## src/rtl/nibble_serial_adder_pkg.sv

```systemverilog
// rtl/nibble_serial_adder_pkg.sv - shared types and constants for the nibble-serial adder
package nibble_serial_adder_pkg;

    typedef enum logic [1:0] {
        IDLE = 2'd0,
        RUN  = 2'd1,
        DONE = 2'd2
    } state_t;

    localparam int NIBBLE_W = 4;

    // Nibble index width; never narrower than one bit so single-nibble builds still elaborate.
    function automatic int idx_w(input int nibbles);
        return (nibbles > 1) ? $clog2(nibbles) : 1;
    endfunction

endpackage

```

## src/rtl/nibble_serial_adder_if.sv

```systemverilog
// rtl/nibble_serial_adder_if.sv - operand/result handshake bundle for the nibble-serial adder
interface nibble_serial_adder_if #(
    parameter int WIDTH = 16
);
    logic             in_valid;
    logic             in_ready;
    logic [WIDTH-1:0] a;
    logic [WIDTH-1:0] b;
    logic             cin;
    logic             out_valid;
    logic             out_ready;
    logic [WIDTH-1:0] sum;
    logic             cout;
    logic             ovf;

    modport slave (
        input  in_valid, a, b, cin, out_ready,
        output in_ready, out_valid, sum, cout, ovf
    );

    modport master (
        output in_valid, a, b, cin, out_ready,
        input  in_ready, out_valid, sum, cout, ovf
    );
endinterface

```

## src/rtl/nibble_serial_adder_cla4_add.sv

```systemverilog
// rtl/nibble_serial_adder_cla4_add.sv - combinational 4-bit carry-lookahead adder stage
module cla4_add (
    input  logic [3:0] a_i,
    input  logic [3:0] b_i,
    input  logic       cin_i,
    output logic [3:0] s_o,
    output logic       cout_o
);
    logic [3:0] g;
    logic [3:0] p;
    logic [4:0] c;

    assign g = a_i & b_i;
    assign p = a_i ^ b_i;

    assign c[0] = cin_i;
    assign c[1] = g[0] | (p[0] & cin_i);
    assign c[2] = g[1] | (p[1] & g[0]) | (p[1] & p[0] & cin_i);
    assign c[3] = g[2] | (p[2] & g[1]) | (p[2] & p[1] & g[0]) | (p[2] & p[1] & p[0] & cin_i);
    assign c[4] = g[3] | (p[3] & g[2]) | (p[3] & p[2] & g[1]) | (p[3] & p[2] & p[1] & g[0])
                | (p[3] & p[2] & p[1] & p[0] & cin_i);

    assign s_o    = p ^ c[3:0];
    assign cout_o = c[4];
endmodule

```

## src/rtl/nibble_serial_adder.sv

```systemverilog
// rtl/nibble_serial_adder.sv - sequences WIDTH-bit adds through one 4-bit CLA stage, LSB nibble first
module nibble_serial_adder
    import nibble_serial_adder_pkg::*;
#(
    parameter int WIDTH = 16
) (
    input  logic                 clk_i,
    input  logic                 rst_i,
    nibble_serial_adder_if.slave bus
);
    localparam int NIBBLES = WIDTH / NIBBLE_W;
    localparam int IW      = idx_w(NIBBLES);

    state_t                               state_q, state_d;
    logic [WIDTH-1:0]                     a_q, a_d, b_q, b_d, sum_q, sum_d;
    logic                                 carry_q, carry_d;
    logic [IW-1:0]                        idx_q, idx_d;
    logic                                 fin_q, fin_d;
    logic                                 cout_q, cout_d, ovf_q, ovf_d;
    logic                                 in_ready_q, in_ready_d, out_valid_q, out_valid_d;

    logic [NIBBLES-1:0][NIBBLE_W-1:0]     a_nibs, b_nibs, sum_nibs;
    logic [NIBBLE_W-1:0]                  nib_s;
    logic                                 nib_cout;

    assign a_nibs = a_q;
    assign b_nibs = b_q;

    cla4_add u_cla4_add (
        .a_i    (a_nibs[idx_q]),
        .b_i    (b_nibs[idx_q]),
        .cin_i  (carry_q),
        .s_o    (nib_s),
        .cout_o (nib_cout)
    );

    always_comb begin
        state_d  = state_q;
        a_d      = a_q;
        b_d      = b_q;
        sum_d    = sum_q;
        carry_d  = carry_q;
        idx_d    = idx_q;
        fin_d    = fin_q;
        cout_d   = cout_q;
        ovf_d    = ovf_q;
        sum_nibs = sum_q;

        case (state_q)
            IDLE: begin
                if (bus.in_valid) begin
                    a_d     = bus.a;
                    b_d     = bus.b;
                    carry_d = bus.cin;
                    sum_d   = '0;
                    idx_d   = '0;
                    fin_d   = 1'b0;
                    cout_d  = 1'b0;
                    ovf_d   = 1'b0;
                    state_d = RUN;
                end
            end
            RUN: begin
                // The cycle after the last nibble only publishes flags from the completed SUM.
                if (fin_q) begin
                    cout_d  = carry_q;
                    ovf_d   = (a_q[WIDTH-1] == b_q[WIDTH-1]) && (sum_q[WIDTH-1] != a_q[WIDTH-1]);
                    state_d = DONE;
                end else begin
                    sum_nibs[idx_q] = nib_s;
                    sum_d           = sum_nibs;
                    carry_d         = nib_cout;
                    if (idx_q == IW'(NIBBLES - 1)) begin
                        fin_d = 1'b1;
                    end else begin
                        idx_d = idx_q + IW'(1);
                    end
                end
            end
            DONE: begin
                if (bus.out_ready) begin
                    state_d = IDLE;
                end
            end
            default: state_d = IDLE;
        endcase

        in_ready_d  = (state_d == IDLE);
        out_valid_d = (state_d == DONE);
    end

    always_ff @(posedge clk_i) begin
        if (rst_i) begin
            state_q     <= IDLE;
            a_q         <= '0;
            b_q         <= '0;
            sum_q       <= '0;
            carry_q     <= 1'b0;
            idx_q       <= '0;
            fin_q       <= 1'b0;
            cout_q      <= 1'b0;
            ovf_q       <= 1'b0;
            in_ready_q  <= 1'b1;
            out_valid_q <= 1'b0;
        end else begin
            state_q     <= state_d;
            a_q         <= a_d;
            b_q         <= b_d;
            sum_q       <= sum_d;
            carry_q     <= carry_d;
            idx_q       <= idx_d;
            fin_q       <= fin_d;
            cout_q      <= cout_d;
            ovf_q       <= ovf_d;
            in_ready_q  <= in_ready_d;
            out_valid_q <= out_valid_d;
        end
    end

    assign bus.in_ready  = in_ready_q;
    assign bus.out_valid = out_valid_q;
    assign bus.sum       = sum_q;
    assign bus.cout      = cout_q;
    assign bus.ovf       = ovf_q;
endmodule

```

## src/flat_wrapper.sv

```systemverilog
// flat-port wrapper written by rule: the top's interface ports become plain ports
module nibble_serial_adder_flat import nibble_serial_adder_pkg::*;
#(
    parameter int WIDTH = 16
)
  (clk_i, rst_i, bus_in_valid, bus_a, bus_b, bus_cin, bus_out_ready, bus_in_ready, bus_out_valid, bus_sum, bus_cout, bus_ovf);
  nibble_serial_adder_if #(.WIDTH(WIDTH)) bus_i ();
  input  logic clk_i;
  input  logic rst_i;
  input wire logic [$bits(bus_i.in_valid)-1:0] bus_in_valid;
  input wire logic [$bits(bus_i.a)-1:0] bus_a;
  input wire logic [$bits(bus_i.b)-1:0] bus_b;
  input wire logic [$bits(bus_i.cin)-1:0] bus_cin;
  input wire logic [$bits(bus_i.out_ready)-1:0] bus_out_ready;
  output wire logic [$bits(bus_i.in_ready)-1:0] bus_in_ready;
  output wire logic [$bits(bus_i.out_valid)-1:0] bus_out_valid;
  output wire logic [$bits(bus_i.sum)-1:0] bus_sum;
  output wire logic [$bits(bus_i.cout)-1:0] bus_cout;
  output wire logic [$bits(bus_i.ovf)-1:0] bus_ovf;
  assign bus_i.in_valid = bus_in_valid;
  assign bus_i.a = bus_a;
  assign bus_i.b = bus_b;
  assign bus_i.cin = bus_cin;
  assign bus_i.out_ready = bus_out_ready;
  assign bus_in_ready = bus_i.in_ready;
  assign bus_out_valid = bus_i.out_valid;
  assign bus_sum = bus_i.sum;
  assign bus_cout = bus_i.cout;
  assign bus_ovf = bus_i.ovf;
  nibble_serial_adder #(.WIDTH(WIDTH)) u_core (.clk_i(clk_i), .rst_i(rst_i), .bus(bus_i));
endmodule
```

## config.mk

```make
export PLATFORM = asap7
export DESIGN_NAME = nibble_serial_adder_flat
export DESIGN_NICKNAME = d
export VERILOG_FILES = /design/src/rtl/nibble_serial_adder_pkg.sv /design/src/rtl/nibble_serial_adder_if.sv /design/src/rtl/nibble_serial_adder_cla4_add.sv /design/src/rtl/nibble_serial_adder.sv /design/src/flat_wrapper.sv
export SDC_FILE = /design/constraint.sdc
export NUM_CORES = 1
export LEC_CHECK = 0
export ABC_AREA = 1
export BUFFER_PORTS_ARGS = -buffer_cell BUFx2_ASAP7_75t_R
export CAP_MARGIN = 5
export CORE_MARGIN = 3
export CORE_UTILIZATION = 55
export CORNER = BC
export CTS_CLUSTER_SIZE = 14
export DETAILED_ROUTE_END_ITERATION = 10
export PLACE_DENSITY = 0.79
export REMOVE_ABC_BUFFERS = 1
export SLEW_MARGIN = 10
export SYNTH_ARGS = -nofsm -noshare
export SYNTH_HDL_FRONTEND = slang
export SYNTH_SLANG_ARGS = --single-unit
```

## constraint.sdc

```tcl
# times in ps, capacitances in fF
create_clock -name clk_i -period 466 [get_ports clk_i]
set_input_delay 93.2 -clock clk_i [delete_from_list [all_inputs] [get_ports clk_i]]
set_output_delay 93.2 -clock clk_i [all_outputs]
set_load 2 [all_outputs]
```

==> results of run 1 <==
## sequential cells by signal, summed over array words and instances (netlist names)
| name | cells |
|---|---|
| u_core.bus.sum | 16 |
| u_core.bus.in_ready | 1 |
| u_core.bus.ovf | 1 |
| u_core.state_q | 1 |
| u_core.bus.out_valid | 1 |
| u_core.carry_q | 1 |
| u_core.a_nibs | 16 |
| u_core.b_nibs | 16 |
| u_core.fin_q | 1 |
| u_core.bus.cout | 1 |
| u_core.idx_q | 2 |
## layer usage
metal | wire [um] | GRT usage [%] | up-vias
M2 | 325 | 9.79 | 1588
M3 | 385 | 8.48 | 162
M6 | 0 | 0 | 0
M4 | 94 | 2.49 | 45
M1 | - | - | 1238
M7 | 0 | 0 | -
M5 | 86 | 3.45 | 0
## through the flow
step           setup WS (ps)  hold slack, ps  util [%]  std cells
2_1_floorplan            138            52.6         -        337
3_3_place_gp             137            49.4      63.0        459
3_5_place_dp             129            49.3      63.0        459
4_1_cts                  129            49.9      65.3        475
5_1_grt                  110            51.7      65.3        475
6_report                 128            49.8      65.3        475
## Yosys cell counts
master and count:
NAND2x1 27, AO22x1 10, BUFx6f 2, OA211x2 6, AOI22x1 4, NOR2x1 13
AO21x1 13, BUFx2 13, DFFHQNx1 57, INVx1 65, OAI21x1 14, BUFx12f 2
OR3x1 1, AOI21x1 17, NAND2x2 2, AOI221x1 2, NOR2x2 8, INVx5 1
XOR2x2 2, INVx2 3, FAx1 2, AND2x2 21, OA21x2 59, AND3x1 9
XOR2x1 1
## worst register-to-register path: cells and delay by family (launching register included)
| family | cells | stage delay [ps] |
|---|---|---|
| flops | 1 | 91 |
| fa+ha+maj | 2 | 74 |
| simple gates | 2 | 39 |
| buf+inv | 2 | 60 |
| compound gates | 3 | 73 |
## final timing paths
kind	start	end	slack, ps	depth (start not counted)
hold / removal	u_core.bus.sum[7]$_SDFFE_PP0P_	u_core.bus.sum[7]$_SDFFE_PP0P_	50	3
hold reg to reg	u_core.bus.sum[7]$_SDFFE_PP0P_	u_core.bus.sum[7]$_SDFFE_PP0P_	50	3
setup / recovery	u_core.idx_q[0]$_SDFFE_PP0P_	u_core.bus.sum[9]$_SDFFE_PP0P_	128	9
setup reg to reg	u_core.idx_q[0]$_SDFFE_PP0P_	u_core.bus.sum[9]$_SDFFE_PP0P_	128	9
## final cells by class
class,instances,share of cell area (%)
Clock inverter,3,0.438
Clock buffer,13,3.04
Multi-Input combinational cell,211,44.7
Inverter,69,6.25
Timing Repair Buffer,58,8.52
Tap cell,64,3.74
Sequential cell,57,33.3
## report_power, final
| group | leakage (nW) | total [mW] | internal [mW] | switching, mW |
|---|---|---|---|---|
| logic | 20.3 | 0.103 | 0.0453 | 0.0581 |
| clock network | 1.35 | 0.152 | 0.0795 | 0.0721 |
| registers | 9.23 | 0.206 | 0.197 | 0.00905 |
## cell families after synthesis
logic type | share of synthesized area, %
AO/OA/AOI/OAI | 31.4
buffers and inverters | 11.1
AND/OR/NAND/NOR | 17.5
flip-flops | 37.9
XOR/XNOR | 1.13
adder cells (fa/ha/maj) | 0.931
==> impl_metrics.ini, run 1 <==
[outcome]
status = complete, no violations

[place]
port_buffers = 56
dpl-instance-area_sq_um = 48.2
place.gp.congestion = 0.591
place_hpwl_um = 715

[logic_synthesis]
yosysSeqAreaShare_pct = 37.9
syn_inst = 354
netlist_area_sq_um = 43.9
synth.area.top_cells = DFFHQNx1 (38%), OA21x2 (14%), INVx1 (6.5%)
synthDistinctLibCells = 25
avgSynthCellArea_sq_um = 0.124
yosys.area.top_type = DFFHQNx1
synth_warnings = 1
yosys_register_bits = 57
yosysTopAreaCellShare_pct = 37.9

[floorplanning]
start_util_pct = 57.3
fp.dieW_um = 14.9
ios = 57
die_area_sq_um = 223
die_h_um = 14.9
rows = 32
core_region_area_sq_um = 76.5

[clocking]
cts_root_buf = BUFx2
clock_sinks = 57
clkTransAtPathRegs_ps = 23
post-cts-setup-buffers = 0
cts_tree = built
cts_hold_buf = 0
cts.repair.resized = 0
numCtsBuffers = 9
clk-insertion-delay-late_ps = 45
clockBufferDepth = 2
htreeDepth = 3

[drt]
wirelength_um = 891
viasPerCell = 6.39
drc = 0
first_pass_iters = 4
vias = 3033
drt_iter0_markers = 50
post_drt_wl_per_cell_um = 1.88
postRouteAntennaNets = 0

[pwr]
vdd_drop_max_uv = 2690
p_per_area_nw_per_um2 = 9240
p_leak_nw = 30.8
finalPower_uw = 461

[layout]
design_area_sq_um = 50.0
seq_area_sq_um = 16.6
multi_input_area_sq_um = 22.4
final_cell_mix = BUFx2 (66), INVx1 (65), OA21x2 (59)
n_antenna_cell = 0
area_delta_synth_final_pct = 13.9
layout_commonest_cell = BUFx2
drive_gt1_share_pct = 42.8
nFillCells = 435
finalNetCount = 445

[sta]
fin_crit_sh_pct = 72.5
period_minus_slack_ps = 338
grt_setup_unrepaired = false
fmax_mhz = 2960
hold_viol = 0
drv_slew = 0
finClkSkew_ps = 3.71
worst_slew_pin_slew_ps = 201
fin_setup_tns_ps = 0
setup_viol = 0
max_slew_margin_pct = 37.3

[setup_path]
critical_path_class = reg -> reg
critPathMaxStageDelay_ps = 91
crit_chain = INVx5 -> NOR2x2 -> AO22x1 -> AOI221x1 -> FAx1 -> INVx1 -> FAx1 -> AO22x1 -> AND2x2
critPathSlowestCell = DFFHQNx1
arrival_ps = 381
crit_buf_inv = 2
crit_path_end_kind = flop
cp.required_ps = 510
crit_family = flip-flops
path_max_fanout = 15
crit_path_start_kind = flop

[global_routing]
grt_max_degree = 37
grt_pass1_vias = 2884
overflow = 0
grt_pass1_wl_um = 1410
grt_util_all_layers_pct = 4.90

[flow_run]
drv_cap = 0

[hold_path]
hold_class = reg -> reg
No activity file was read; power rests on OpenSTA's default activity.
==> inputs of run 2 (changes only) <==
--- a/config.mk
+++ b/config.mk
@@ -5,7 +5,7 @@
 export SDC_FILE = /design/constraint.sdc
 export NUM_CORES = 1
 export LEC_CHECK = 0
-export ABC_AREA = 1
+export ABC_AREA = 0
 export BUFFER_PORTS_ARGS = -buffer_cell BUFx2_ASAP7_75t_R
 export CAP_MARGIN = 5
 export CORE_MARGIN = 3
@@ -13,7 +13,7 @@
 export CORNER = BC
 export CTS_CLUSTER_SIZE = 14
 export DETAILED_ROUTE_END_ITERATION = 10
-export PLACE_DENSITY = 0.79
+export PLACE_DENSITY = 0.8
 export REMOVE_ABC_BUFFERS = 1
 export SLEW_MARGIN = 10
 export SYNTH_ARGS = -nofsm -noshare
==> constraint.sdc (replaced) <==
# times in ps, capacitances in fF
create_clock -name clk_i -period 340 [get_ports clk_i]
set_input_delay 68 -clock clk_i [delete_from_list [all_inputs] [get_ports clk_i]]
set_output_delay 68 -clock clk_i [all_outputs]
set_load 2 [all_outputs]
==> run 2 against run 1 <==
  * Largest cell class unchanged
  * Clock-buffer cell count up 1
  * Critical path type unchanged
  * Clock power rose by 48%
  * Setup slack worse by 43 ps
  * Flip-flop and latch count did not move
  * Core utilization is 2.1 points higher
  * Sequential share of layout area up 2.6 points
  * Final cell count is 10% lower
==> impl_metrics.ini, run 2 <==
[outcome]
status = complete, no violations

[logic_synthesis]
yosys_most_used_dff = DFFHQNx1
yosys_register_bits = 57
netlist_area_sq_um = 39.9
yosysTopAreaCellShare_pct = 41.7
synth_most_common_cell = DFFHQNx1
syn_inst = 311
yosysSeqAreaShare_pct = 41.7
yosys.area.top_type = DFFHQNx1
ys_async_sr_fraction_pct = 0
netlist_top_cells_count = DFFHQNx1 (57), OA211x2 (45), INVx1 (44), NAND2x1 (34), BUFx2 (18)
synthDistinctLibCells = 29
avgSynthCellArea_sq_um = 0.128
synth_warnings = 1
synth.area.top_cells = DFFHQNx1 (42%), OA211x2 (13%), NAND2x1 (7.5%)

[drt]
first_pass_iters = 4
postRouteAntennaNets = 0
drt_iter0_markers = 75
wirelength_m2_um = 307
post_drt_wl_per_cell_um = 1.96
drc = 0
wl_m3_um = 348
wirelength_um = 835
viasPerCell = 6.67
vias = 2843
wl_m4_um = 118

[pwr]
p_leak_nw = 29.5
p_per_area_nw_per_um2 = 13600
vdd_drop_max_uv = 2850

[clocking]
cts_tree = built
clockBufferDepth = 2
htreeDepth = 3
numCtsBuffers = 9
clk-insertion-delay-late_ps = 45
cts_root_buf = BUFx2
post-cts-setup-buffers = 0
clkTransAtPathRegs_ps = 22
cts.repair.resized = 0
clock_sinks = 57
cts_hold_buf = 0

[setup_path]
critPathLaunch = u_core.idx_q[1]$_SDFFE_PP0P_
r2r_end = u_core.bus.sum[9]$_SDFFE_PP0P_
path_max_fanout = 30
reg2reg_slack_ps = 85
crit_chain = BUFx3 -> NAND2x1 -> OA211x2 -> NOR2x2 -> FAx1 -> AO22x1 -> AND2x2
crit_path_start_kind = flop
critPathMaxStageDelay_ps = 57
cp.required_ps = 377
endpoint = u_core.bus.sum[9]$_SDFFE_PP0P_
r2r_start = u_core.idx_q[1]$_SDFFE_PP0P_
crit_path_end_kind = flop
critical_path_class = reg -> reg
reg2reg_depth = 7
critPathSlowestCell = DFFHQNx1
arrival_ps = 291

[global_routing]
grt_use_m2_pct = 9.53
overflow = 0
use_m4_pct = 3.12
grt_pass1_vias = 2724
grt_use_m3_pct = 8.14
grt.busiest_layer = M2
grt_max_degree = 42
grt_util_all_layers_pct = 4.76
grt_pass1_wl_um = 1270

[layout]
final_cell_mix = BUFx2 (65), DFFHQNx1 (57), OA211x2 (45)
drive_gt1_share_pct = 44.3
finalCoreUtilization_pct = 67.4
multi_input_area_sq_um = 19.5
n_antenna_cell = 0
area_delta_synth_final_pct = 16.1
finalNetCount = 402
layout_commonest_cell = BUFx2
nFillCells = 381
seq_area_sq_um = 16.6

[floorplanning]
core_region_area_sq_um = 68.7
die_area_sq_um = 211
ios = 57
fp.dieW_um = 14.5
rows = 30
die_h_um = 14.5
start_util_pct = 58.0

[place]
place.gp.congestion = 0.538
port_buffers = 56
place_hpwl_um = 641

[sta]
period_minus_slack_ps = 255
finClkSkew_ps = 3.61
worst_slew_pin_slew_ps = 89.1
fin_setup_tns_ps = 0
hold_viol = 0
drv_slew = 0
grt_setup_unrepaired = false
setup_viol = 0
fin_crit_sh_pct = 74.9
max_slew_margin_pct = 72.2
fmax_mhz = 3930

[flow_run]
drv_cap = 0

[hold_path]
hold_class = in -> reg
hold_depth = 2
## run 2: cell types whose count changed after synthesis, sizes merged, moves of 10 or more
| cell | previous run | this run |
|---|---|---|
| OA21 | 59 | 4 |
| AOI21 | 17 | 3 |
| OAI21 | 14 | 0 |
| NOR2 | 21 | 11 |
| OA211 | 6 | 45 |
| OR2 | 0 | 14 |
| INV | 69 | 45 |
## run 2: how the worst min path moves through the flow
stage | from | to | slack, ps
floorplan | u_core.bus.ovf$_SDFFE_PP0P_ | u_core.bus.ovf$_SDFFE_PP0P_ | 43
global placement | u_core.bus.ovf$_SDFFE_PP0P_ | u_core.bus.ovf$_SDFFE_PP0P_ | 45
detailed placement | u_core.bus.sum[7]$_SDFFE_PP0P_ | u_core.bus.sum[7]$_SDFFE_PP0P_ | 46
CTS | rst_i | u_core.idx_q[0]$_SDFFE_PP0P_ | 35
global route | rst_i | u_core.idx_q[0]$_SDFFE_PP0P_ | 33
finish | rst_i | u_core.idx_q[0]$_SDFFE_PP0P_ | 35
## run 2: critical path, delay by kind of cell, from the launching register on
family / cells / cell delay (ps)
flip-flops: 1 / 57
AO/OA/AOI/OAI: 2 / 56
adder cells (fa/ha/maj): 1 / 51
buffers and inverters: 1 / 42
AND/OR/NAND/NOR: 3 / 36
## run 2: per-stage QoR
| step | power (mW) | setup WS, ps | instances | hold slack, ps | cell area (sq um) |
|---|---|---|---|---|---|
| floorplan | 0.391 | 26.6 | 291 | 43.3 | 38.1 |
| global placement | 0.413 | 93.6 | 412 | 45.3 | 44.5 |
| detailed placement | 0.414 | 88.7 | 412 | 45.9 | 44.5 |
| CTS | 0.630 | 89.3 | 426 | 35.3 | 46.3 |
| global route | 0.645 | 74.9 | 426 | 33.2 | 46.3 |
| finish | 0.630 | 85.5 | 426 | 35.3 | 46.3 |
## run 2: cell type report
type,instances,area share [%]
tap,60,3.78
inverter,45,4.28
sequential,57,35.9
timing repair buffer,61,9.89
multi-input combinational,189,42.2
clock buffer,14,3.94
## run 2: logic make-up (layout without fill, tap and decap cells)
| kind of cell | count (synthesis) | count (layout) | synth area share [%] |
|---|---|---|---|
| compound gates | 84 | 84 | 23.8 |
| xor+xnor | 4 | 4 | 1.68 |
| fa+ha+maj | 4 | 4 | 1.68 |
| buf+inv | 65 | 120 | 9.29 |
| flops | 57 | 57 | 41.7 |
| simple gates | 97 | 97 | 21.8 |
## run 2: where the power goes
group	switching (mW)	internal [mW]	total (mW)
clock network	0.0912	0.133	0.225
registers	0.0112	0.272	0.283
logic	0.0588	0.0630	0.122
total	0.161	0.469	0.630
## run 2: per-layer routing
| layer | part of all wire (%) | up-vias |
|---|---|---|
| M6 | 0 | 0 |
| M2 | 37 | 1482 |
| M5 | 7.3 | 0 |
| M7 | 0 | - |
| M1 | - | 1151 |
| M4 | 14 | 40 |
| M3 | 42 | 170 |
==> inputs of run 3 (changes only) <==
==> constraint.sdc (replaced) <==
# times in ps, capacitances in fF
create_clock -name clk_i -period 260 [get_ports clk_i]
set_input_delay 52 -clock clk_i [delete_from_list [all_inputs] [get_ports clk_i]]
set_output_delay 52 -clock clk_i [all_outputs]
set_load 2 [all_outputs]
==> run 3 against run 2 <==
  * Combinational power rose by 33%
  * Sequential power rose by 31%
  * Clock skew fell by 0.14 ps
  * Final cell count rose by 0.70%
  * Highest routed layer unchanged
  * Flip-flop and latch count did not move
  * Via count rose by 0.77%
  * Critical path depth rose by 2
==> impl_metrics.ini, run 3 (synthesis gave the netlist of run 2 again) <==
[layout]
drive_gt1_share_pct = 44.7
multi_input_area_sq_um = 19.5
n_antenna_cell = 0
finalNetCount = 404
area_delta_synth_final_pct = 15.8
final_cell_mix = BUFx2 (67), DFFHQNx1 (57), OA211x2 (45)
layout_commonest_cell = BUFx2
seq_area_sq_um = 16.6
nFillCells = 408
design_area_sq_um = 46.2

[setup_path]
reg2reg_depth = 9
arrival_ps = 292
crit_path_start_kind = flop
path_max_fanout = 8
critical_path_class = reg -> reg
r2r_start = u_core.idx_q[1]$_SDFFE_PP0P_
reg2reg_slack_ps = 10
cp.required_ps = 302
critPathLaunch = u_core.idx_q[1]$_SDFFE_PP0P_
r2r_end = u_core.bus.sum[15]$_SDFFE_PP0P_
crit_path_end_kind = flop

[pwr]
clkPwrFrac_pct = 32.3
power.switching_uw = 211
swShare_pct = 26.8
internal_power_uw = 575
p_per_area_nw_per_um2 = 17000
p_leak_nw = 29.2
power_frac_comb_pct = 20.6
pwr-share-seq_pct = 47.1
vdd_drop_max_uv = 3700

[place]
port_buffers = 56
place_hpwl_um = 632
place.gp.congestion = 0.542
dpl-instance-area_sq_um = 44.5

[clocking]
clk-insertion-delay-late_ps = 44
cts_root_buf = BUFx2
cts_tree = built
clkTransAtPathRegs_ps = 22
numCtsBuffers = 9
clock_sinks = 57
clockBufferDepth = 2
htreeDepth = 3

[global_routing]
grt_util_all_layers_pct = 4.79
overflow = 0
grt_max_degree = 32
grt_pass1_wl_um = 1280
grt_pass1_vias = 2681

[drt]
postRouteAntennaNets = 0
wirelength_um = 822
drc = 0
drt_iter0_markers = 166
post_drt_wl_per_cell_um = 1.92
vias = 2865
viasPerCell = 6.68
first_pass_iters = 4

[sta]
setup_viol = 0
worst_slew_pin_slew_ps = 77.3
max_slew_margin_pct = 75.8
fmax_mhz = 4000
fin_setup_tns_ps = 0
fin_crit_sh_pct = 96.2
hold_viol = 0
period_minus_slack_ps = 250
drv_slew = 0
finClkSkew_ps = 3.47
grt_setup_unrepaired = false

[floorplanning]
core_region_area_sq_um = 68.7
fp.dieW_um = 14.5
start_util_pct = 58.0
ios = 57
die_h_um = 14.5
rows = 30
die_area_sq_um = 211

[hold_path]
min_from = rst_i
hold_end = u_core.bus.ovf$_SDFFE_PP0P_
hold_depth = 2
hold_class = in -> reg

[outcome]
status = complete, no violations

[flow_run]
drv_cap = 0
==> run 3: worst max path at each step <==
stage,endpoint,depth (start not counted)
6_report,u_core.bus.sum[15]$_SDFFE_PP0P_,9
5_1_grt,u_core.bus.sum[15]$_SDFFE_PP0P_,9
4_1_cts,u_core.bus.sum[13]$_SDFFE_PP0P_,8
3_5_place_dp,u_core.bus.sum[9]$_SDFFE_PP0P_,8
3_3_place_gp,u_core.bus.sum[5]$_SDFFE_PP0P_,8
2_1_floorplan,u_core.bus.sum[5]$_SDFFE_PP0P_,8
==> run 3: what timing repair did <==
action | in CTS | in global routing
endpoints found under the setup margin | 0 | 1
resized for setup | 0 | 0
hold buffers | 0 | 0
setup buffers | 0 | 1
==> run 3: routing by layer <==
layer	vias to the layer above	GRT usage (%)	wire (um)
M1	1159	-	-
M2	1467	9.50	289
M3	192	7.67	330
M4	47	3.53	129
M5	0	3.23	72
M6	0	0	0
M7	-	0	0
==> run 3: power by group through the flow <==
stage	combinational, mW	clock [mW]	sequential (mW)
3_5_place_dp	0.159	0	0.383
3_3_place_gp	0.157	0	0.383
6_report	0.162	0.254	0.371
5_1_grt	0.170	0.265	0.372
4_1_cts	0.159	0.254	0.371
2_1_floorplan	0.127	0	0.384
==> run 3: worst max-delay path: stages (launching register included) <==
cell,delay [ps]
DFFHQNx1,58
INVx1,21
AO21x1,20
OA21x2,19
FAx1,19
INVx1,18
MAJx2,24
MAJx2,22
XNOR2x1,20
AO32x1,25
==> run 3: final cells by class <==
type / instances / share of cell area [%]
clock buffer: 14 / 3.25
clock inverter: 1 / 0.158
inverter: 45 / 4.30
multi-input combinational: 189 / 42.3
sequential: 57 / 36.0
tap: 60 / 3.79
timing repair buffer: 63 / 10.2
==> run 3: metrics by stage <==
stage                     util [%]  worst slack (ps)  instances  hold slack, ps  power (mW)
final                         67.2              9.97        429            20.3       0.787
after global placement        64.8              12.2        413            45.2       0.540
after global routing          67.2             0.393        429            18.2       0.806
after detailed placement      64.8              9.05        413            44.9       0.542
after floorplan                  -             -53.4        291            43.3       0.511
after CTS                     67.1              9.56        428            19.5       0.784
